This run uses the IHP SG13G2 PDK with a modified .lib file. The gates' delay, capacitance and power values were changed, so the results differ from those of the original IHP SG13G2. The other PDK files (.lef, .gds, wire RC) are unchanged.

[src/rtl/fb_pkg.sv]
// rtl/fb_pkg.sv - shared constants, default widths and clog2 for the feedback sum combiner
package fb_pkg;

   localparam logic [1:0] FB_MODE_OFF    = 2'd0;
   localparam logic [1:0] FB_MODE_FB     = 2'd1;
   localparam logic [1:0] FB_MODE_CONST  = 2'd2;
   localparam logic [1:0] FB_MODE_OFFSET = 2'd3;

   localparam int FB_N_CH  = 4;
   localparam int FB_W_IN  = 13;
   localparam int FB_W_OUT = 13;
   localparam int FB_W_CNT = 10;

   function automatic int clog2(input int n);
      int r;
      r = 0;
      while ((1 << r) < n) r++;
      return r;
   endfunction

endpackage

[src/rtl/fb_adder_tree.sv]
// rtl/fb_adder_tree.sv - pipelined pairwise adder tree, input register plus clog2(N) sum stages
module fb_adder_tree
   import fb_pkg::*;
#(
   parameter int N = 4,
   parameter int W = 15
)(
   input  logic                clk,
   input  logic                rst_n,
   input  logic [N*W-1:0]      in_data,
   output logic signed [W-1:0] sum
);

   localparam int L = clog2(N);

   // One spare zero slot per level lets an odd leftover add zero, keeping every path equally deep.
   logic signed [W-1:0] lvl_d [L+1][N+1];
   logic signed [W-1:0] lvl_q [L+1][N+1];

   always_comb begin
      for (int l = 0; l <= L; l++) begin
         for (int i = 0; i <= N; i++) lvl_d[l][i] = '0;
      end
      for (int i = 0; i < N; i++) lvl_d[0][i] = $signed(in_data[i*W +: W]);
      for (int l = 1; l <= L; l++) begin
         for (int i = 0; 2*i < N; i++) begin
            lvl_d[l][i] = lvl_q[l-1][2*i] + lvl_q[l-1][2*i+1];
         end
      end
   end

   always_ff @(posedge clk or negedge rst_n) begin
      if (!rst_n) begin
         for (int l = 0; l <= L; l++) begin
            for (int i = 0; i <= N; i++) lvl_q[l][i] <= '0;
         end
      end else begin
         for (int l = 0; l <= L; l++) begin
            for (int i = 0; i <= N; i++) lvl_q[l][i] <= lvl_d[l][i];
         end
      end
   end

   assign sum = lvl_q[L][0];

endmodule

[src/rtl/fb_sum_combiner.sv]
// rtl/fb_sum_combiner.sv - masked channel sum, mode mux, DAC saturation, sticky status and window sample count
module fb_sum_combiner
   import fb_pkg::*;
#(
   parameter int N_CH  = FB_N_CH,
   parameter int W_IN  = FB_W_IN,
   parameter int W_OUT = FB_W_OUT,
   parameter int W_CNT = FB_W_CNT
)(
   input  logic                    clk,
   input  logic                    rst_n,
   input  logic [N_CH*W_IN-1:0]    pout_in,
   input  logic                    fb_cond,
   input  logic                    store_strb,
   input  logic [N_CH-1:0]         ch_en_b,
   input  logic [1:0]              mode_b,
   input  logic [W_IN-1:0]         const_dac_b,
   output logic signed [W_OUT-1:0] fb_sgnl,
   output logic                    dac_cond,
   output logic                    sat_flag,
   output logic [W_CNT-1:0]        sample_cnt
);

   localparam int L  = clog2(N_CH);
   localparam int WS = W_IN + L;
   localparam logic signed [WS:0] OMAX = (WS+1)'(2**(W_OUT-1) - 1);
   localparam logic signed [WS:0] OMIN = ~OMAX;

   logic [N_CH-1:0]         ch_en_s_q, ch_en_s_d, ch_en_q, ch_en_d;
   logic [1:0]              mode_s_q, mode_s_d, mode_q, mode_d;
   logic [W_IN-1:0]         const_s_q, const_s_d;
   logic signed [W_IN-1:0]  const_q, const_d;
   logic [L:0]              fbc_q, fbc_d;
   logic signed [W_OUT-1:0] fb_sgnl_q, fb_sgnl_d;
   logic                    dac_cond_q, dac_cond_d;
   logic                    sat_flag_q, sat_flag_d;
   logic                    strb_q, strb_d, strb_p_q, strb_p_d;
   logic [W_CNT-1:0]        cnt_q, cnt_d;
   logic [W_CNT-1:0]        sample_cnt_q, sample_cnt_d;

   logic [N_CH*WS-1:0]      st0_data;
   logic signed [WS-1:0]    tree_sum;
   logic signed [WS:0]      sum_x, const_x, pre;
   logic signed [W_OUT-1:0] sat_val;
   logic                    clip, strb_rise, strb_fall;

   always_comb begin
      for (int k = 0; k < N_CH; k++) begin
         st0_data[k*WS +: WS] = ch_en_q[k] ? WS'($signed(pout_in[k*W_IN +: W_IN])) : '0;
      end
   end

   fb_adder_tree #(.N(N_CH), .W(WS)) u_tree (
      .clk     (clk),
      .rst_n   (rst_n),
      .in_data (st0_data),
      .sum     (tree_sum)
   );

   always_comb begin
      ch_en_s_d = ch_en_b;
      ch_en_d   = ch_en_s_q;
      mode_s_d  = mode_b;
      mode_d    = mode_s_q;
      const_s_d = const_dac_b;
      const_d   = $signed(const_s_q);
      fbc_d     = {fbc_q[L-1:0], fb_cond};

      sum_x   = (WS+1)'(tree_sum);
      const_x = (WS+1)'(const_q);
      case (mode_q)
         FB_MODE_OFF:   pre = '0;
         FB_MODE_FB:    pre = sum_x;
         FB_MODE_CONST: pre = const_x;
         default:       pre = sum_x + const_x;
      endcase

      clip    = 1'b0;
      sat_val = pre[W_OUT-1:0];
      if (pre > OMAX) begin
         clip    = 1'b1;
         sat_val = {1'b0, {(W_OUT-1){1'b1}}};
      end else if (pre < OMIN) begin
         clip    = 1'b1;
         sat_val = {1'b1, {(W_OUT-1){1'b0}}};
      end

      dac_cond_d = fbc_q[L] & (mode_q != FB_MODE_OFF);
      fb_sgnl_d  = fbc_q[L] ? sat_val : '0;

      // Strobe edges are taken from the registered copy, so window timing lags store_strb by one cycle.
      strb_d    = store_strb;
      strb_p_d  = strb_q;
      strb_rise = strb_q & ~strb_p_q;
      strb_fall = ~strb_q & strb_p_q;

      sat_flag_d = strb_rise ? 1'b0 : (sat_flag_q | (dac_cond_d & clip));

      cnt_d = cnt_q;
      if (strb_rise) begin
         cnt_d = W_CNT'(dac_cond_q);
      end else if (strb_q && dac_cond_q && cnt_q != '1) begin
         cnt_d = cnt_q + 1'b1;
      end
      sample_cnt_d = strb_fall ? cnt_q : sample_cnt_q;
   end

   always_ff @(posedge clk or negedge rst_n) begin
      if (!rst_n) begin
         ch_en_s_q    <= '0;
         ch_en_q      <= '0;
         mode_s_q     <= '0;
         mode_q       <= '0;
         const_s_q    <= '0;
         const_q      <= '0;
         fbc_q        <= '0;
         fb_sgnl_q    <= '0;
         dac_cond_q   <= 1'b0;
         sat_flag_q   <= 1'b0;
         strb_q       <= 1'b0;
         strb_p_q     <= 1'b0;
         cnt_q        <= '0;
         sample_cnt_q <= '0;
      end else begin
         ch_en_s_q    <= ch_en_s_d;
         ch_en_q      <= ch_en_d;
         mode_s_q     <= mode_s_d;
         mode_q       <= mode_d;
         const_s_q    <= const_s_d;
         const_q      <= const_d;
         fbc_q        <= fbc_d;
         fb_sgnl_q    <= fb_sgnl_d;
         dac_cond_q   <= dac_cond_d;
         sat_flag_q   <= sat_flag_d;
         strb_q       <= strb_d;
         strb_p_q     <= strb_p_d;
         cnt_q        <= cnt_d;
         sample_cnt_q <= sample_cnt_d;
      end
   end

   assign fb_sgnl    = fb_sgnl_q;
   assign dac_cond   = dac_cond_q;
   assign sat_flag   = sat_flag_q;
   assign sample_cnt = sample_cnt_q;

endmodule

[config.mk]
export PLATFORM = ihp-sg13g2
export DESIGN_NAME = fb_sum_combiner
export DESIGN_NICKNAME = d
export VERILOG_FILES = /design/src/rtl/fb_pkg.sv /design/src/rtl/fb_adder_tree.sv /design/src/rtl/fb_sum_combiner.sv
export SDC_FILE = /design/constraint.sdc
export NUM_CORES = 1
export LEC_CHECK = 0
export BUFFER_PORTS_ARGS = -buffer_cell sg13g2_buf_4
export CORE_ASPECT_RATIO = 0.9
export CORE_MARGIN = 17
export CORE_UTILIZATION = 46
export DETAILED_ROUTE_END_ITERATION = 10
export LIB_FILES = /design/modified/sg13g2_stdcell_typ_1p20V_25C.lib
export PLACE_DENSITY_LB_ADDON = 0.2
export SLEW_MARGIN = 20
export SYNTH_ARGS = -nofsm -noshare
export SYNTH_HDL_FRONTEND = slang
export SYNTH_SLANG_ARGS = --single-unit
[constraint.sdc]
create_clock -name clk -period 4.3 [get_ports clk]
set_input_delay 0.43 -clock clk [delete_from_list [all_inputs] [get_ports clk]]
set_output_delay 0.43 -clock clk [all_outputs]
set_load 0.05 [all_outputs]
[ihp-sg13g2_excerpts/config.mk]
# Some lines of ihp-sg13g2/config.mk
# The design's config.mk overrides what is set with ?=.
export DONT_USE_CELLS += \
sg13g2_lgcp_1 \
sg13g2_sighold \
sg13g2_slgcp_1 \
sg13g2_dfrbp_2
export IO_PLACER_V ?= Metal2
export IO_PLACER_H ?= Metal3
export MIN_ROUTING_LAYER    ?= Metal2
export MAX_ROUTING_LAYER    ?= Metal5
[ihp-sg13g2_excerpts/tech.lef]
# Some lines of ihp-sg13g2/lef/sg13g2_tech.lef
LAYER Metal2
  TYPE ROUTING ;
  DIRECTION VERTICAL ;
  PITCH 0.48 ;
  WIDTH 0.20 ;
END Metal2
LAYER Metal3
  TYPE ROUTING ;
  DIRECTION HORIZONTAL ;
  PITCH 0.42 ;
  WIDTH 0.20 ;
END Metal3
LAYER Metal4
  TYPE ROUTING ;
  DIRECTION VERTICAL ;
  PITCH 0.48 ;
  WIDTH 0.20 ;
END Metal4
LAYER Metal5
  TYPE ROUTING ;
  DIRECTION HORIZONTAL ;
  PITCH 0.42 ;
  WIDTH 0.20 ;
END Metal5
# Some lines of ihp-sg13g2/lef/sg13g2_stdcell.lef
SITE CoreSite
  CLASS CORE ;
  SIZE 0.48 BY 3.78 ;
END CoreSite
[ihp-sg13g2_excerpts/setRC.tcl]
# Some lines of ihp-sg13g2/setRC.tcl
# Resistance in kohm and capacitance in pF, per um of wire. Final timing uses extracted values instead.
set_layer_rc -layer Metal2 -resistance 2.53519E-03 -capacitance 1.69121E-04
set_layer_rc -layer Metal3 -resistance 1.54329E-03 -capacitance 1.82832E-04
set_layer_rc -layer Metal4 -resistance 6.31424E-04 -capacitance 1.66454E-04
set_layer_rc -layer Metal5 -resistance 6.84051E-04 -capacitance 8.57431E-05
set_wire_rc -signal -resistance 2.07259E-03 -capacitance 1.73072E-04
set_wire_rc -clock -resistance 2.48603E-03 -capacitance 1.44812E-04
[ihp-sg13g2_excerpts/modified/cells.lib]
/* modified .lib: these are not the original PDK's values */
/* An excerpt, not the whole library; the values are the modified ones that the flow read. Cells:
   for some kinds of gate, the type with the most total area after synthesis (run 1). Some cells of
   the worst setup path after layout (run 1) are included. Some of that path's arcs have their delay
   table, with only the index points near the path's slews and loads. Of an arc's conditions, only
   those that set its delay on the path are kept. Further tables are examples, with their first few
   index points only. Other cells, attributes and tables are omitted. */
/* /design/modified/sg13g2_stdcell_typ_1p20V_25C.lib (modified) */
library (sg13g2_stdcell_typ_1p20V_25C) {
  delay_model : table_lookup;
  capacitive_load_unit (1,pf);
  leakage_power_unit : "1pW";
  time_unit : "1ns";
  voltage_unit : "1V";
  nom_voltage : 1.2;
  power_lut_template (POWER_7x7ds1) {
    variable_1 : input_transition_time;
    variable_2 : total_output_net_capacitance;
  }
  lu_table_template (TIMING_DELAY_7x7ds1) {
    variable_1 : input_net_transition;
    variable_2 : total_output_net_capacitance;
  }
  power_lut_template (passive_POWER_7x1ds1) {
    variable_1 : input_transition_time;
  }
  cell (sg13g2_a21o_2) {
    area : 14.5152;
    pin (X) {
      direction : "output";
      function : "((A1*A2)+B1)";
      timing () {
        related_pin : "B1";
        timing_sense : positive_unate;
        timing_type : combinational;
        when : "(A1 * !A2)";
        cell_fall (TIMING_DELAY_7x7ds1) {
          index_1 ("0.0966, 0.174, 0.3294");
          index_2 ("0.001, 0.0468");
          values ( \
            "0.209917, 0.318522", \
            "0.249465, 0.35971", \
            "0.311136, 0.4256" \
          );
        }
      }
    }
    pin (A1) {
      direction : "input";
      capacitance : 0.00356544;
    }
    pin (A2) {
      direction : "input";
      capacitance : 0.00355763;
    }
    pin (B1) {
      direction : "input";
      capacitance : 0.00338069;
    }
  }
  cell (sg13g2_a21oi_1) {
    area : 9.072;
    cell_leakage_power : 157.978;
    pin (Y) {
      direction : "output";
      function : "!((A1*A2)+B1)";
    }
    pin (A1) {
      direction : "input";
      capacitance : 0.00370712;
    }
    pin (A2) {
      direction : "input";
      capacitance : 0.00375087;
    }
    pin (B1) {
      direction : "input";
      capacitance : 0.0035403;
    }
  }
  cell (sg13g2_and2_1) {
    area : 9.072;
    cell_leakage_power : 313.751;
    pin (X) {
      direction : "output";
      function : "(A*B)";
      timing () {
        related_pin : "A";
        timing_sense : positive_unate;
        timing_type : combinational;
        cell_fall (TIMING_DELAY_7x7ds1) {
          index_1 ("0.174, 0.3294, 0.6408");
          index_2 ("0.001, 0.0234");
          values ( \
            "0.128589, 0.19693", \
            "0.162591, 0.235176", \
            "0.207698, 0.289332" \
          );
        }
      }
      internal_power () {
        related_pin : "B";
        rise_power (POWER_7x7ds1) {
          index_1 ("0.0186, 0.0966");
          index_2 ("0.001, 0.0234");
          values ( \
            "0.00564186, 0.00593244", \
            "0.00546386, 0.00572398" \
          );
        }
      }
    }
    pin (A) {
      direction : "input";
      capacitance : 0.00310192;
    }
    pin (B) {
      direction : "input";
      capacitance : 0.00309407;
    }
  }
  cell (sg13g2_buf_1) {
    area : 7.2576;
    cell_leakage_power : 136.793;
    pin (X) {
      direction : "output";
      function : "A";
      timing () {
        related_pin : "A";
        timing_sense : positive_unate;
        timing_type : combinational;
        cell_rise (TIMING_DELAY_7x7ds1) {
          index_1 ("0.0966, 0.174");
          index_2 ("0.0234, 0.039, 0.0648");
          values ( \
            "0.226827, 0.29317, 0.402329", \
            "0.259584, 0.325801, 0.435144" \
          );
        }
      }
    }
    pin (A) {
      direction : "input";
      capacitance : 0.0024671;
    }
  }
  cell (sg13g2_dfrbpq_1) {
    area : 48.9888;
    cell_leakage_power : 704.512;
    pin (Q) {
      direction : "output";
      function : "IQ";
      timing () {
        related_pin : "CLK";
        timing_sense : non_unate;
        timing_type : rising_edge;
        cell_fall (TIMING_DELAY_7x7ds1) {
          index_1 ("0.0186, 0.0966, 0.174");
          index_2 ("0.0234, 0.039");
          values ( \
            "0.292765, 0.341223", \
            "0.345594, 0.394244", \
            "0.38095, 0.429547" \
          );
        }
      }
    }
    pin (CLK) {
      direction : "input";
      capacitance : 0.00384986;
      internal_power () {
        rise_power (passive_POWER_7x1ds1) {
          index_1 ("0.0186, 0.0966, 0.174");
          values ( \
            "0.00541293, 0.00522364, 0.00523658" \
          );
        }
      }
    }
    pin (D) {
      direction : "input";
      capacitance : 0.00197327;
    }
    pin (RESET_B) {
      direction : "input";
      capacitance : 0.00707046;
    }
    ff (IQ,IQN) {
      clear : "RESET_B'";
      clocked_on : "CLK";
      next_state : "D";
    }
  }
  cell (sg13g2_inv_1) {
    area : 5.4432;
    cell_leakage_power : 143.017;
    pin (Y) {
      direction : "output";
      function : "!(A)";
      timing () {
        related_pin : "A";
        timing_sense : negative_unate;
        timing_type : combinational;
        cell_rise (TIMING_DELAY_7x7ds1) {
          index_1 ("0.0186, 0.0966, 0.174");
          index_2 ("0.001, 0.0234");
          values ( \
            "0.0329035, 0.135835", \
            "0.0637334, 0.203806", \
            "0.0791349, 0.257648" \
          );
        }
      }
    }
    pin (A) {
      direction : "input";
      capacitance : 0.00395708;
    }
  }
  cell (sg13g2_mux2_1) {
    area : 18.144;
    cell_leakage_power : 371.972;
    pin (X) {
      direction : "output";
      function : "(!S*A0)+(S*A1)";
      timing () {
        related_pin : "S";
        timing_sense : negative_unate;
        timing_type : combinational;
        when : "(A0 * !A1)";
        cell_rise (TIMING_DELAY_7x7ds1) {
          index_1 ("0.0186, 0.0966");
          index_2 ("0.001, 0.0234");
          values ( \
            "0.186055, 0.297534", \
            "0.239669, 0.351316" \
          );
        }
      }
    }
    pin (A0) {
      direction : "input";
      capacitance : 0.00328105;
    }
    pin (A1) {
      direction : "input";
      capacitance : 0.00340384;
    }
    pin (S) {
      direction : "input";
      capacitance : 0.00595937;
    }
  }
  cell (sg13g2_nand2_1) {
    area : 7.2576;
    cell_leakage_power : 185.24;
    pin (Y) {
      direction : "output";
      function : "!(A*B)";
    }
    pin (A) {
      direction : "input";
      capacitance : 0.00395372;
    }
    pin (B) {
      direction : "input";
      capacitance : 0.00408002;
    }
  }
  cell (sg13g2_nand4_1) {
    area : 10.8864;
    pin (Y) {
      direction : "output";
      function : "!(A*B*C*D)";
      timing () {
        related_pin : "A";
        timing_sense : negative_unate;
        timing_type : combinational;
        cell_fall (TIMING_DELAY_7x7ds1) {
          index_1 ("0.0966, 0.174, 0.3294");
          index_2 ("0.001, 0.0234, 0.039");
          values ( \
            "0.136585, 0.441982, 0.643643", \
            "0.166793, 0.496502, 0.699432", \
            "0.210027, 0.595031, 0.808058" \
          );
        }
      }
    }
    pin (A) {
      direction : "input";
      capacitance : 0.00393331;
    }
    pin (B) {
      direction : "input";
      capacitance : 0.00412417;
    }
    pin (C) {
      direction : "input";
      capacitance : 0.00414983;
    }
    pin (D) {
      direction : "input";
      capacitance : 0.0041091;
    }
  }
  cell (sg13g2_nor2_1) {
    area : 7.2576;
    cell_leakage_power : 135.995;
    pin (Y) {
      direction : "output";
      function : "!(A+B)";
      timing () {
        related_pin : "A";
        timing_sense : negative_unate;
        timing_type : combinational;
        cell_rise (TIMING_DELAY_7x7ds1) {
          index_1 ("0.0186, 0.0966");
          index_2 ("0.001, 0.0234, 0.039");
          values ( \
            "0.0511764, 0.210959, 0.320489", \
            "0.0800449, 0.248929, 0.358828" \
          );
        }
      }
    }
    pin (A) {
      direction : "input";
      capacitance : 0.00331434;
    }
    pin (B) {
      direction : "input";
      capacitance : 0.00318178;
    }
  }
  cell (sg13g2_o21ai_1) {
    area : 9.072;
    cell_leakage_power : 187.427;
    pin (Y) {
      direction : "output";
      function : "!((A1+A2)*B1)";
      timing () {
        related_pin : "A2";
        timing_sense : negative_unate;
        timing_type : combinational;
        cell_fall (TIMING_DELAY_7x7ds1) {
          index_1 ("0.0966, 0.174, 0.3294, 0.6408");
          index_2 ("0.0234, 0.039");
          values ( \
            "0.23455, 0.324922", \
            "0.274736, 0.369392", \
            "0.339451, 0.445503", \
            "0.437059, 0.567251" \
          );
        }
      }
    }
    pin (A1) {
      direction : "input";
      capacitance : 0.00340527;
    }
    pin (A2) {
      direction : "input";
      capacitance : 0.00337401;
    }
    pin (B1) {
      direction : "input";
      capacitance : 0.00324173;
    }
  }
  cell (sg13g2_or2_1) {
    area : 9.072;
    cell_leakage_power : 307.919;
    pin (X) {
      direction : "output";
      function : "(A+B)";
      timing () {
        related_pin : "A";
        timing_sense : positive_unate;
        timing_type : combinational;
        cell_rise (TIMING_DELAY_7x7ds1) {
          index_1 ("0.0186, 0.0966");
          index_2 ("0.001, 0.0234");
          values ( \
            "0.05073, 0.110107", \
            "0.0841774, 0.144025" \
          );
        }
      }
    }
    pin (A) {
      direction : "input";
      capacitance : 0.00301187;
    }
    pin (B) {
      direction : "input";
      capacitance : 0.00280249;
    }
  }
  cell (sg13g2_xnor2_1) {
    area : 14.5152;
    cell_leakage_power : 414.854;
    pin (Y) {
      direction : "output";
      function : "!(A^B)";
      timing () {
        related_pin : "A";
        timing_sense : non_unate;
        timing_type : combinational;
        cell_rise (TIMING_DELAY_7x7ds1) {
          index_1 ("0.0186, 0.0966");
          index_2 ("0.001, 0.0234");
          values ( \
            "0.0647314, 0.221834", \
            "0.097506, 0.260114" \
          );
        }
      }
      internal_power () {
        related_pin : "B";
        rise_power (POWER_7x7ds1) {
          index_1 ("0.0186, 0.0966, 0.174");
          index_2 ("0.001, 0.0234");
          values ( \
            "0.00660237, 0.00657493", \
            "0.0063225, 0.00645335", \
            "0.00632713, 0.00646492" \
          );
        }
      }
    }
    pin (A) {
      direction : "input";
      capacitance : 0.00708346;
    }
    pin (B) {
      direction : "input";
      capacitance : 0.00641127;
    }
  }
}
The following results are with the modified .lib, not the original.
# ---- Word level (Yosys, flattened, before mapping)
# Cells that the tools add are included.
dict set report word_totals {
  ff_bits 183
  input_bits 75
  out_inout_bits 25
  wordCells 56
}
dict set report classes {
  add_sub_neg 5
  n_lt_le_gt_ge 2
  eq_ne 3
  n_mux 13
  bitwise_logic 7
  n_reduce_logical 5
}
# cell count
set op_table {}
lappend op_table {{2-to-1 mux 15 bit} 4}
lappend op_table {{case mux 16 bit (3 select lines)} 1}
lappend op_table {{adder 15 bit} 3}
lappend op_table {{2-to-1 mux 13 bit} 3}
lappend op_table {{2-to-1 mux 10 bit} 2}
lappend op_table {{adder 15 x 13 -> 16 bit} 1}
lappend op_table {{> comparator 16 x 13 -> 1 bit, second input constant} 1}
lappend op_table {{less-than comparator 16 x 13 -> 1 bit, second input constant} 1}
lappend op_table {{adder 10 x 1 -> 10 bit, second input constant} 1}
lappend op_table {{!= test 10 bit, second input constant} 1}
lappend op_table {{AND 1 bit} 4}
lappend op_table {{nonzero test 2 bit} 2}
lappend op_table {{2-to-1 mux 1 bit} 3}
lappend op_table {{== test 2 x 1 -> 1 bit, second input constant} 1}
lappend op_table {{== test 2 bit, second input constant} 1}
lappend op_table {{logical AND 1 bit} 2}
lappend op_table {{zero test 2 bit} 1}
lappend op_table {{inverter 1 bit} 2}
lappend op_table {{bitwise OR 1 bit} 1}

# ---- Logic depth before layout (Yosys ltp)
# Gate-level depths: netlist (run 1).
dict set report depth {
  depth_word 8
  depth_mapped 13
  depth_no_buf 11
}

# ---- By module
# From an unflattened synthesis (run 1), not the netlist that was laid out.
dict set report unflattened {
  hier_cells 914
  area_unflattened_um2 16207.3
}
# mod n_inst cells_per_inst area_per_inst_um2 seq_area_each_um2
set by_module_without_submodules {}
lappend by_module_without_submodules {fb_adder_tree 1 464 8863.2 5143.8}
lappend by_module_without_submodules {fb_sum_combiner 1 450 7344.2 3821.1}

# ---- Worst setup path after synthesis (run 1)
# No wires, ideal clock.
dict set report synth_timing {
  kind {reg-to-reg}
  start {reg const_q[1]}
  end {reg fb_sgnl_q[10] (netlist: fb_sgnl[10])}
  setup_time_ns 0.180
  arrival_ns 2.938
  t_required_ns 4.120
  slack_ns 1.182
  path_stages_with_launch 14
  path_buffers 2
  synth_period_minus_slack_ns 3.118
  path_cell_list {dfrbpq_1 a21o_2 a221oi_1 o21ai_1 buf_1 nand3_1 nand4_1 and2_1 mux2_1 nand3_1 a21oi_2 nand2b_2 buf_8 o21ai_1}
}
dict set report synth_between {
  elab_chain_len 6
  word_cells_on_any_way 7
  cone_classes {1 x add/sub; 2 x order compare; 4 x mux}
}
# item line_no
set synth_lines {}
lappend synth_lines {{from (decl)} fb_sum_combiner.sv:32} ;# logic signed [W_IN-1:0] const_q, const_d;
lappend synth_lines {{from (signal assigned)} fb_sum_combiner.sv:130} ;# const_q <= const_d;
lappend synth_lines {{adder 15 x 13 -> 16 bit} fb_sum_combiner.sv:75} ;# default: pre = sum_x + const_x;
lappend synth_lines {{case mux 16 bit (3 select lines) (*)} fb_sum_combiner.sv:71} ;# case (mode_q)
lappend synth_lines {{less-than comparator 16 x 13 -> 1 bit} fb_sum_combiner.sv:83} ;# end else if (pre < OMIN) begin
lappend synth_lines {{2-to-1 mux 13 bit} fb_sum_combiner.sv:83}
lappend synth_lines {{2-to-1 mux 13 bit (*)} fb_sum_combiner.sv:80} ;# if (pre > OMAX) begin
lappend synth_lines {{2-to-1 mux 13 bit (*)} fb_sum_combiner.sv:89} ;# fb_sgnl_d = fbc_q[L] ? sat_val : '0;
lappend synth_lines {{named net fb_sgnl_d[10]} fb_sum_combiner.sv:34} ;# logic signed [W_OUT-1:0] fb_sgnl_q, fb_sgnl_d;
lappend synth_lines {{to (signal assigned)} fb_sum_combiner.sv:132} ;# fb_sgnl_q <= fb_sgnl_d;
lappend synth_lines {{to (decl)} fb_sum_combiner.sv:34}
# The timed path passes the listed nets; every way through them passes the cells marked *.
# A chain may end at the register's enable or synchronous reset.

# ---- Final worst setup path (run 1)
dict set report layout_timing {
  start {reg const_q[1]}
  end {reg fb_sgnl_q[9] (netlist: fb_sgnl[9])}
}
# Same word-level chain as after synthesis.

# ---- Cells and area after synthesis (run 1), for the excerpt's cell types
# cell count total_area_um2
set synth_cells_by_type {}
lappend synth_cells_by_type {dfrbpq_1 173 8475.1}
lappend synth_cells_by_type {xnor2_1 57 827.4}
lappend synth_cells_by_type {and2_1 69 626.0}
lappend synth_cells_by_type {o21ai_1 59 535.2}
lappend synth_cells_by_type {nor2_1 63 457.2}
lappend synth_cells_by_type {a21oi_1 46 417.3}
lappend synth_cells_by_type {nand2_1 52 377.4}
lappend synth_cells_by_type {mux2_1 15 272.2}
lappend synth_cells_by_type {inv_1 38 206.8}
lappend synth_cells_by_type {buf_1 26 188.7}
lappend synth_cells_by_type {or2_1 13 117.9}
lappend synth_cells_by_type {nand4_1 6 65.3}
lappend synth_cells_by_type {a21o_2 1 14.5}
lappend synth_cells_by_type {{other types (22)} 189 2210.9}
lappend synth_cells_by_type {{all cells} 807 14791.9}

# ---- Cell delays on the worst setup path of the routed design (run 1)
# Extracted parasitics: loads include the wires, and delays are computed at the effective capacitance, not at the whole load.
dict set report layout_launch {
  kind {reg-to-reg}
  launch_clock_arrival_ns 0.6227
}
# cell arc edges input_wire_delay_ns input_slew_ns load_pF cell_delay_ns out_arrival_ns
set layout_path_arcs {}
lappend layout_path_arcs {dfrbpq_1 CLK->Q rise->fall 0.0000 0.0445 0.0279 0.3241 0.9468}
lappend layout_path_arcs {a21o_2 B1->X fall->fall 0.0003 0.1275 0.0186 0.2675 1.2147}
lappend layout_path_arcs {a221oi_1 B2->Y fall->rise 0.0001 0.0748 0.0082 0.2700 1.4848}
lappend layout_path_arcs {o21ai_1 A2->Y rise->fall 0.0000 0.2445 0.0291 0.3403 1.8252}
lappend layout_path_arcs {nand3_1 B->Y fall->rise 0.0003 0.2708 0.0146 0.2586 2.0840}
lappend layout_path_arcs {nand4_1 A->Y rise->fall 0.0001 0.1976 0.0254 0.5372 2.6214}
lappend layout_path_arcs {and2_1 A->X fall->fall 0.0004 0.5488 0.0167 0.2495 2.8713}
lappend layout_path_arcs {mux2_1 S->X fall->rise 0.0002 0.0836 0.0051 0.2510 3.1225}
lappend layout_path_arcs {nand3_1 B->Y rise->fall 0.0000 0.0682 0.0125 0.2332 3.3557}
lappend layout_path_arcs {a21oi_2 A2->Y fall->rise 0.0001 0.2344 0.0038 0.1574 3.5131}
lappend layout_path_arcs {nand2b_2 A_N->Y rise->rise 0.0000 0.0899 0.0209 0.2193 3.7324}
lappend layout_path_arcs {buf_1 A->X rise->rise 0.0003 0.1111 0.0350 0.2818 4.0145}
lappend layout_path_arcs {o21ai_1 A1->Y rise->fall 0.0006 0.2252 0.0042 0.1597 4.1748}
dict set report layout_capture {
  arrival_ns 4.1748
  t_required_ns 4.7343
  slack_ns 0.5595
}

The following results are with the modified .lib, not the original.
==> results of run 1 <==
==> routing by layer <==
metal   track usage [%]  wire (um)
Metal2            17.40      13550
Metal3            11.08       9948
Metal4                0        148
Metal5                0          0
==> cell usage in the layout (no fill, tap or decap) <==
cell type | synthesis | routed
a21o_1 | 20 | 20
a21o_2 | 1 | 1
a21oi_1 | 46 | 46
a21oi_2 | 1 | 1
a221oi_1 | 13 | 13
a22oi_1 | 23 | 23
and2_1 | 69 | 69
and3_1 | 8 | 8
and4_1 | 3 | 3
buf_1 | 26 | 50
buf_16 | 0 | 16
buf_2 | 3 | 1
buf_4 | 1 | 112
buf_8 | 2 | 33
dfrbpq_1 | 173 | 173
dlygate4sd3_1 | 0 | 73
inv_1 | 38 | 38
mux2_1 | 15 | 15
mux2_2 | 1 | 1
nand2_1 | 52 | 52
nand2_2 | 1 | 1
nand2b_1 | 14 | 14
nand2b_2 | 2 | 2
nand3_1 | 32 | 32
nand3b_1 | 5 | 5
nand4_1 | 6 | 6
nor2_1 | 63 | 63
nor2b_1 | 10 | 10
nor3_1 | 13 | 13
nor4_1 | 3 | 3
o21ai_1 | 59 | 59
or2_1 | 13 | 13
or3_1 | 3 | 3
or3_2 | 1 | 1
or4_1 | 1 | 1
xnor2_1 | 57 | 57
xor2_1 | 29 | 29
==> logic make-up (layout without fill, tap and decap cells) <==
family	after synthesis	count (layout)	synth area share (%)
DFF	173	173	57.30
AOI/OAI and AO/OA	163	163	11.32
xor gates and xnor gates	86	86	8.439
muxes	16	16	1.975
and+or+nand+nor	299	299	17.70
buffers and inverters	70	323	3.275
==> power breakdown <==
group          total [mW]  switching, mW  internal, mW
registers            1.30          0.130          1.17
clock network        1.67          0.601          1.06
logic               0.760          0.478         0.281
total                3.73           1.21          2.52
==> through the flow <==
step                      std cells  setup slack, ns  util, %  power [mW]
after global routing           1060           0.2176    61.22       3.930
after CTS                      1060           0.5425    61.22       3.761
after detailed placement        925           0.5693    52.03       2.037
after global placement          925           0.6952    52.03       2.026
after floorplan                 807            1.182        -       1.817
final                          1060           0.5595    61.22       3.730
==> state kept, by name (all words and copies together), names as in the netlist <==
register      count
strb_p_q          1
mode_q            2
ch_en_d           4
ch_en_q           4
u_tree.sum       15
const_q          13
fbc_q             3
dac_cond          1
cnt_q            10
sample_cnt       10
const_d          13
sat_flag          1
strb_p_d          1
mode_d            2
fb_sgnl          13
u_tree.lvl_q     80
==> cells in the mapped netlist <==
master / instances / area [um2]
a21o_1: 20 / 254.0
a21o_2: 1 / 14.52
a21oi_1: 46 / 417.3
a21oi_2: 1 / 14.52
a221oi_1: 13 / 188.7
a22oi_1: 23 / 249.5
and2_1: 69 / 626.0
and3_1: 8 / 101.6
and4_1: 3 / 43.55
buf_1: 26 / 188.7
buf_2: 3 / 27.22
buf_4: 1 / 14.52
buf_8: 2 / 47.17
dfrbpq_1: 173 / 8475
inv_1: 38 / 206.8
mux2_1: 15 / 272.2
mux2_2: 1 / 19.96
nand2_1: 52 / 377.4
nand2_2: 1 / 10.89
nand2b_1: 14 / 127.0
nand2b_2: 2 / 29.03
nand3_1: 32 / 290.3
nand3b_1: 5 / 63.50
nand4_1: 6 / 65.32
nor2_1: 63 / 457.2
nor2b_1: 10 / 90.72
nor3_1: 13 / 117.9
nor4_1: 3 / 32.66
o21ai_1: 59 / 535.2
or2_1: 13 / 117.9
or3_1: 3 / 38.10
or3_2: 1 / 14.52
or4_1: 1 / 14.52
xnor2_1: 57 / 827.4
xor2_1: 29 / 420.9
==> layout make-up <==
type                    instances  share of cell area (%)
repair buffers                223                   15.62
multi-input cells             564                   30.37
inverters                      38                   1.077
clock buffers                  62                   8.813
flip-flops and latches        173                   44.12
==> final timing paths <==
check                                 from           endpoint  slack (ns)  cells after the start
worst min-delay path            const_d[7]         const_q[7]        0.28                      0
worst min register to register  const_d[7]         const_q[7]        0.28                      0
max in group asynchronous            rst_n      sample_cnt[1]        2.85                      4
worst max-delay path            const_q[1]         fb_sgnl[9]        0.56                     12
min in group asynchronous            rst_n  u_tree.lvl_q[214]        0.45                      2
worst max register to register  const_q[1]         fb_sgnl[9]        0.56                     12
==> timing repair <==
item                                    4_1_cts  5_1_grt
endpoints found under the setup margin        0        0
hold buffers                                 73        0
endpoints found under the hold margin        73        0
==> worst max-delay path, cell delays in order (launching register included) <==
cell and delay [ns]:
dfrbpq_1 0.32, a21o_2 0.27, a221oi_1 0.27, o21ai_1 0.34
nand3_1 0.26, nand4_1 0.54, and2_1 0.25, mux2_1 0.25
nand3_1 0.23, a21oi_2 0.16, nand2b_2 0.22, buf_1 0.28
o21ai_1 0.16
==> impl_metrics.tcl, run 1 <==
set metrics [dict create \
    finalSetupViolations 0 \
    worst_slew_pin_slew_ns 0.5488 \
    grt_max_degree 17 \
    initial_core_util_pct 47.15 \
    holdWs_ns 0.2756 \
    core_um2 31370 \
    ios 100 \
    critPathLaunchType "register" \
    drv_fanout 1 \
    synthesis.area_um2 14790 \
    io_buffers 99 \
    status "finished, violations left" \
    fmax_mhz 267.3 \
    gp_congestion 0.5335 \
    grt_pass1_vias 6288 \
    rsz0062_at_grt "false" \
    cts_setup_buffers 0 \
    dieArea_um2 45530 \
    multiInputGateArea_um2 5833 \
    cts_root_buf "buf_8" \
    antenna_found_initial 0 \
    final_net_count 1124 \
    finalWirelength_mm 23.65 \
    yosysSeqAreaShare_pct 57.30 \
    ys_warn_count 1 \
    gr-usage-all-layers_pct 6.974 \
    leakage_nw 1550 \
    fin_setup_tns_ns 0 \
    viasPerCell 5.685 \
    violations "max-fanout violations" \
    critPathArrivalTime_ns 4.17 \
    fin_crit_sh_pct 86.99 \
    clockBufferDepth 3 \
    cap_viol_max_count 0 \
    drt-pass1-iter-count 5 \
    dp_hpwl_mm 16.95 \
    place_area_um2 16320 \
    fillers 1539 \
    nWellTaps 0 \
    layout_min_cycle_time_ns 3.741 \
    drtAntennaViolNets 0 \
    antennaDiodeCount 0 \
    die_y_um 204.1 \
    dieWidth_um 223.0 \
    ctsResizeCount 0 \
    power_density_nw_per_um2 194.2 \
    insertion_delay_ns 0.63 \
    grt_overflow 0 \
    syn_avg_cell_area_um2 18.33 \
    clock_skew_ns 0.007997 \
    synth_nets 882 \
    htreeDepth 5 \
    required_ns 4.73 \
    cts_made_buffers 49 \
    final_hold_viol_count 0 \
    peakVddDrop_mv 6.847 \
    drive_above_1_share_pct 15.94 \
    routedWlPerCell_um 22.31 \
    max-slew-margin-rel_pct 78.11 \
    ff_latch_area_um2 8475 \
    cts_tree "done" \
    cts_sinks 173 \
    num_vias 6026 \
    hold_class "reg2reg" \
    synth_cells 807 \
    crit_path_max_fanout 8 \
    row_count 44 \
    grt_pass1_wl_mm 38.10 \
    critPathKind "reg2reg" \
    drt-initial-drc-count 256 \
    areaGrowthSynthToFinish_pct 29.85 \
    cts.clk_slew.worst_paths_ns 0.05 \
    fin_area_um2 19210 \
    critPathCaptureType "register" \
    finalMaxSlewViolations 0 \
    synth_cell_types 35 \
    synth-seq-cells 173 \
    drc_errors 0 \
]
Note: power is estimated with default switching activity, not from simulation.
==> run 2: changes to the inputs <==
--- a/config.mk
+++ b/config.mk
@@ -7,7 +7,7 @@
 export LEC_CHECK = 0
 export BUFFER_PORTS_ARGS = -buffer_cell sg13g2_buf_4
 export CORE_ASPECT_RATIO = 0.9
-export CORE_MARGIN = 17
+export CORE_MARGIN = 30
 export CORE_UTILIZATION = 46
 export DETAILED_ROUTE_END_ITERATION = 10
 export LIB_FILES = /design/modified/sg13g2_stdcell_typ_1p20V_25C.lib
The following results are with the modified .lib, not the original.
==> run 2 against run 1 <==
Compared with the run above: the flow still finishes with violations (max-fanout violations); routed wire length is 5.8% higher; final area hardly changed; via count is 1.3% higher; core utilization hardly changed; count of clock-buffer cells in the layout stayed put; global-route usage is 1.0 points lower; flip-flop and latch count stayed put; sequential share of layout area hardly changed; critical path depth stayed put; highest routed layer is now Metal5.
==> impl_metrics.tcl, run 2 (same netlist as run 1, synthesis figures left out) <==
set metrics [dict create \
    dieArea_um2 57310 \
    fin_crit_sh_pct 88.21 \
    drt-initial-drc-count 176 \
    dp_hpwl_mm 18.43 \
    fin_area_um2 19200 \
    antennaDiodeCount 0 \
    leakage_nw 1557 \
    critPathCaptureType "register" \
    finalSetupViolations 0 \
    areaGrowthSynthToFinish_pct 29.81 \
    final_hold_viol_count 0 \
    ios 100 \
    drt-pass1-iter-count 4 \
    hold_class "in2reg" \
    finalWirelength_mm 25.01 \
    cts.clk_slew.worst_paths_ns 0.04 \
    drive_above_1_share_pct 16.15 \
    cts_sinks 173 \
    drt-metal2-wl_mm 13.93 \
    routedWlPerCell_um 23.62 \
    fin_setup_tns_ns 0 \
    layout_min_cycle_time_ns 3.793 \
    clock_skew_ns 0.008319 \
    largest_reg_flops 80 \
    max-slew-margin-rel_pct 76.12 \
    status "finished, violations left" \
    crit_path_max_fanout 8 \
    initial_core_util_pct 47.15 \
    row_count 44 \
    worst_slew_pin_slew_ns 0.5988 \
    gr-usage-all-layers_pct 5.929 \
    power_density_nw_per_um2 193.8 \
    grt_max_degree 17 \
    top_register "u_tree.lvl_q" \
    grt_overflow 0 \
    drtAntennaViolNets 0 \
    cts_tree "done" \
    final_cell_mix "173 x dfrbpq_1, 113 x buf_4, 72 x dlygate4sd3_1" \
    final_net_count 1123 \
    drc_errors 0 \
    drv_fanout 1 \
    num_vias 6107 \
    cts_made_buffers 49 \
    cts_setup_buffers 0 \
    hold_buffers 70 \
    io_buffers 99 \
    htreeDepth 5 \
    critPathArrivalTime_ns 4.21 \
    critPathLaunchType "register" \
    final_common_cell "dfrbpq_1" \
    gp_congestion 0.5234 \
    dr_wl_metal4_um 292 \
    peakVddDrop_mv 4.376 \
    grt_pass1_wl_mm 39.75 \
    cap_viol_max_count 0 \
    place_area_um2 16330 \
    cts_root_buf "buf_8" \
    finalMaxSlewViolations 0 \
    viasPerCell 5.767 \
    critPathKind "reg2reg" \
    antenna_found_initial 0 \
    dieWidth_um 249.0 \
    holdWs_ns 0.02992 \
    nWellTaps 0 \
    insertion_delay_ns 0.63 \
    fmax_mhz 263.7 \
    ctsResizeCount 0 \
    violations "max-fanout violations" \
    rsz0062_at_grt "false" \
    fin_util_pct 61.20 \
    required_ns 4.72 \
    die_y_um 230.1 \
    wl_metal3_mm 10.79 \
    clockBufferDepth 3 \
    grt_pass1_vias 6367 \
    core_um2 31370 \
]
-- run 2: cell count changes in the layout (fill, tap and decap cells not counted) --
| cell | change |
|---|---|
| buf_1 | -2 |
| buf_2 | +1 |
| buf_4 | +1 |
| dlygate4sd3_1 | -1 |
-- run 2: stage by stage --
| step | cells | setup slack (ns) | total power, mW |
|---|---|---|---|
| after floorplan | 807 | 1.182 | 1.817 |
| after global placement | 925 | 0.6790 | 2.031 |
| after detailed placement | 925 | 0.5647 | 2.042 |
| after CTS | 1057 | 0.5212 | 3.755 |
| after global routing | 1059 | 0.1664 | 3.923 |
| final | 1059 | 0.5072 | 3.722 |
-- run 2: where the power goes --
part | internal, mW | total (mW) | switching (mW)
sequential | 1.17 | 1.30 | 0.129
clock | 1.07 | 1.66 | 0.592
combinational | 0.281 | 0.760 | 0.479
-- run 2: final timing paths --
| path | start | end | slack [ns] | depth (start not counted) |
|---|---|---|---|---|
| max | const_q[1] | fb_sgnl[4] | 0.51 | 12 |
| min | pout_in[22] | u_tree.lvl_q[204] | 0.03 | 2 |
| max reg2reg | const_q[1] | fb_sgnl[4] | 0.51 | 12 |
| min reg2reg | const_d[4] | const_q[4] | 0.28 | 0 |
| max in group asynchronous | rst_n | u_tree.lvl_q[188] | 2.75 | 4 |
| min in group asynchronous | rst_n | ch_en_d[1] | 0.18 | 1 |
-- run 2: routing by layer --
| layer | vias to the layer above | global-route usage [%] | part of all wire, % |
|---|---|---|---|
| Metal5 | - | 0 | 0.0040 |
| Metal4 | 2 | 0 | 1.2 |
| Metal3 | 65 | 9.501 | 43 |
| Metal2 | 2677 | 14.80 | 56 |
| Metal1 | 3363 | - | - |
-- run 2: critical path, cell delays in order (launching register included) --
cell and delay (ns):
dfrbpq_1 0.34, nand3_1 0.24, and2_1 0.15, a221oi_1 0.52, nand3_1 0.44, nand4_1 0.38
nand3_1 0.22, a221oi_1 0.32, or3_2 0.17, a21oi_2 0.07, nand2b_2 0.25, buf_1 0.27
o21ai_1 0.20
-- run 2: cell type report --
cell class                 instances  area [um2]
fill                            1520       12170
sequential                       173        8475
multi-input combinational        564        5833
timing repair buffer             222        2994
clock buffer                      62        1693
inverter                          38       206.8
==> run 3: changes to the inputs <==
--- a/config.mk
+++ b/config.mk
@@ -8,7 +8,7 @@
 export BUFFER_PORTS_ARGS = -buffer_cell sg13g2_buf_4
 export CORE_ASPECT_RATIO = 0.9
 export CORE_MARGIN = 30
-export CORE_UTILIZATION = 46
+export CORE_UTILIZATION = 58
 export DETAILED_ROUTE_END_ITERATION = 10
 export LIB_FILES = /design/modified/sg13g2_stdcell_typ_1p20V_25C.lib
 export PLACE_DENSITY_LB_ADDON = 0.2
The following results are with the modified .lib, not the original.
==> run 3 against run 2 <==
Compared with the run above: the run still ends with max-fanout violations unresolved; non-clock buffer count is 2 higher; flip-flop and latch count unchanged; count of clock-buffer cells in the layout did not move; routed wire length grew 8.1%; first-iteration DRC count grew 110%; via count grew 6.2%; sequential power is essentially flat; core utilization rose by 14 points; die area down 16%; largest cell class unchanged; highest routed layer is now Metal4.
==> impl_metrics.tcl, run 3 (same netlist as run 1, synthesis figures left out) <==
set metrics [dict create \
    status "finished, violations left" \
    violations "max-fanout violations" \
    layout_min_cycle_time_ns 3.877 \
    antenna_found_initial 0 \
    dieArea_um2 48300 \
    max-slew-margin-rel_pct 79.00 \
    pre_cts_slack_ns 0.4867 \
    crit_path_top_delay_cell "nand3_1" \
    antennaDiodeCount 0 \
    finalWirelength_mm 27.04 \
    insertion_delay_ns 0.63 \
    fmax_mhz 258.0 \
    nWellTaps 0 \
    areaGrowthSynthToFinish_pct 29.90 \
    cp_common_cell "nand3_1" \
    critPathArrivalTime_ns 4.28 \
    drt-initial-drc-count 365 \
    row_count 40 \
    grt_overflow 0 \
    drv_fanout 1 \
    power_density_nw_per_um2 195.3 \
    clockBufferDepth 3 \
    critPathKind "reg2reg" \
    cts.clk_slew.worst_paths_ns 0.05 \
    finalSetupViolations 0 \
    drt-pass1-iter-count 4 \
    final_common_cell "dfrbpq_1" \
    cpPeakStageDelay_ns 0.49 \
    viasPerCell 6.110 \
    worstPathCellList "nand3_1 > and2_1 > a221oi_1 > nand3_1 > nand4_1 > and2_1 > mux2_1 > nand3_1 > a21oi_2 > nand2b_2 > buf_1 > o21ai_1" \
    drtAntennaViolNets 0 \
    cap_viol_max_count 0 \
    final_hold_viol_count 0 \
    finalMaxSlewViolations 0 \
    cts_sinks 173 \
    io_buffers 99 \
    fin_setup_tns_ns 0 \
    drc_errors 0 \
    num_vias 6483 \
    fin_crit_sh_pct 90.15 \
    crit_path_max_fanout 8 \
    cts_tree "done" \
    leakage_nw 928.2 \
    largest_reg_flops 80 \
    initial_core_util_pct 58.24 \
    cts_root_buf "buf_8" \
    clock_skew_ns 0.01290 \
    cts_made_buffers 49 \
    critPathCaptureType "register" \
    dp_hpwl_mm 19.23 \
    required_ns 4.70 \
    routedWlPerCell_um 25.48 \
    gp_congestion 0.5451 \
    rsz0062_at_grt "false" \
    setup_slack_ns 0.4234 \
    final_cell_mix "173 x dfrbpq_1, 112 x buf_4, 73 x dlygate4sd3_1" \
    hold_class "in2async" \
    final_net_count 1125 \
    ios 100 \
    grt_pass1_vias 6415 \
    drive_above_1_share_pct 15.93 \
    htreeDepth 5 \
    die_y_um 211.5 \
    peakVddDrop_mv 3.653 \
    top_register "u_tree.lvl_q" \
    critPathLaunchType "register" \
    grt_max_degree 17 \
    worst_slew_pin_slew_ns 0.5265 \
    worst-path-buf-inv 1 \
    core_um2 25400 \
    gr-usage-all-layers_pct 7.447 \
    path_delay_family "simple AND/OR/NAND/NOR gates" \
    dieWidth_um 228.3 \
    grt_pass1_wl_mm 42.33 \
]
-- run 3: where the power goes --
group,internal (mW),switching [mW],total (mW)
registers,1.17,0.131,1.31
logic,0.281,0.499,0.780
clock network,1.06,0.601,1.67
-- run 3: layout make-up --
type,count,area [um2]
clock buffer,62,1693
fill,966,6185
inverter,38,206.8
multi-input combinational,564,5833
sequential,173,8475
timing repair buffer,224,3008
-- run 3: routing by layer --
metal   routed length [um]  up-vias  global-route usage [%]
Metal5                   0        -                       0
Metal4                 969        0                  0.2615
Metal1                   -     3358                       -
Metal3               10460      189                   10.42
Metal2               15610     2936                   20.16
-- run 3: path summary, 6_finish.rpt --
check / from / endpoint / slack (ns) / depth (start not counted)
max in group asynchronous: rst_n / sample_cnt[1] / 2.86 / 4
min in group clk: const_d[8] / const_q[8] / 0.28 / 0
hold / removal: rst_n / ch_en_d[0] / 0.13 / 1
setup / recovery: const_q[0] / fb_sgnl[8] / 0.42 / 12
hold reg to reg: const_d[8] / const_q[8] / 0.28 / 0
setup reg to reg: const_q[0] / fb_sgnl[8] / 0.42 / 12
-- run 3: what timing repair did --
item,4_1_cts,5_1_grt
hold buffers,71,2
setup buffers,0,0
gates resized for setup,0,0
endpoints found under the hold margin,71,2
-- run 3: per-stage QoR --
step	utilization, %	std cells	hold WS, ns	total power [mW]	instance area [um2]
final	75.65	1061	0.1304	3.753	19220
after floorplan	-	807	0.2627	1.817	14790
after global routing	75.65	1061	0.08691	3.937	19220
after detailed placement	64.29	926	0.2636	2.051	16330
after CTS	75.52	1059	0.006557	3.770	19180
after global placement	64.29	926	0.2652	2.014	16330
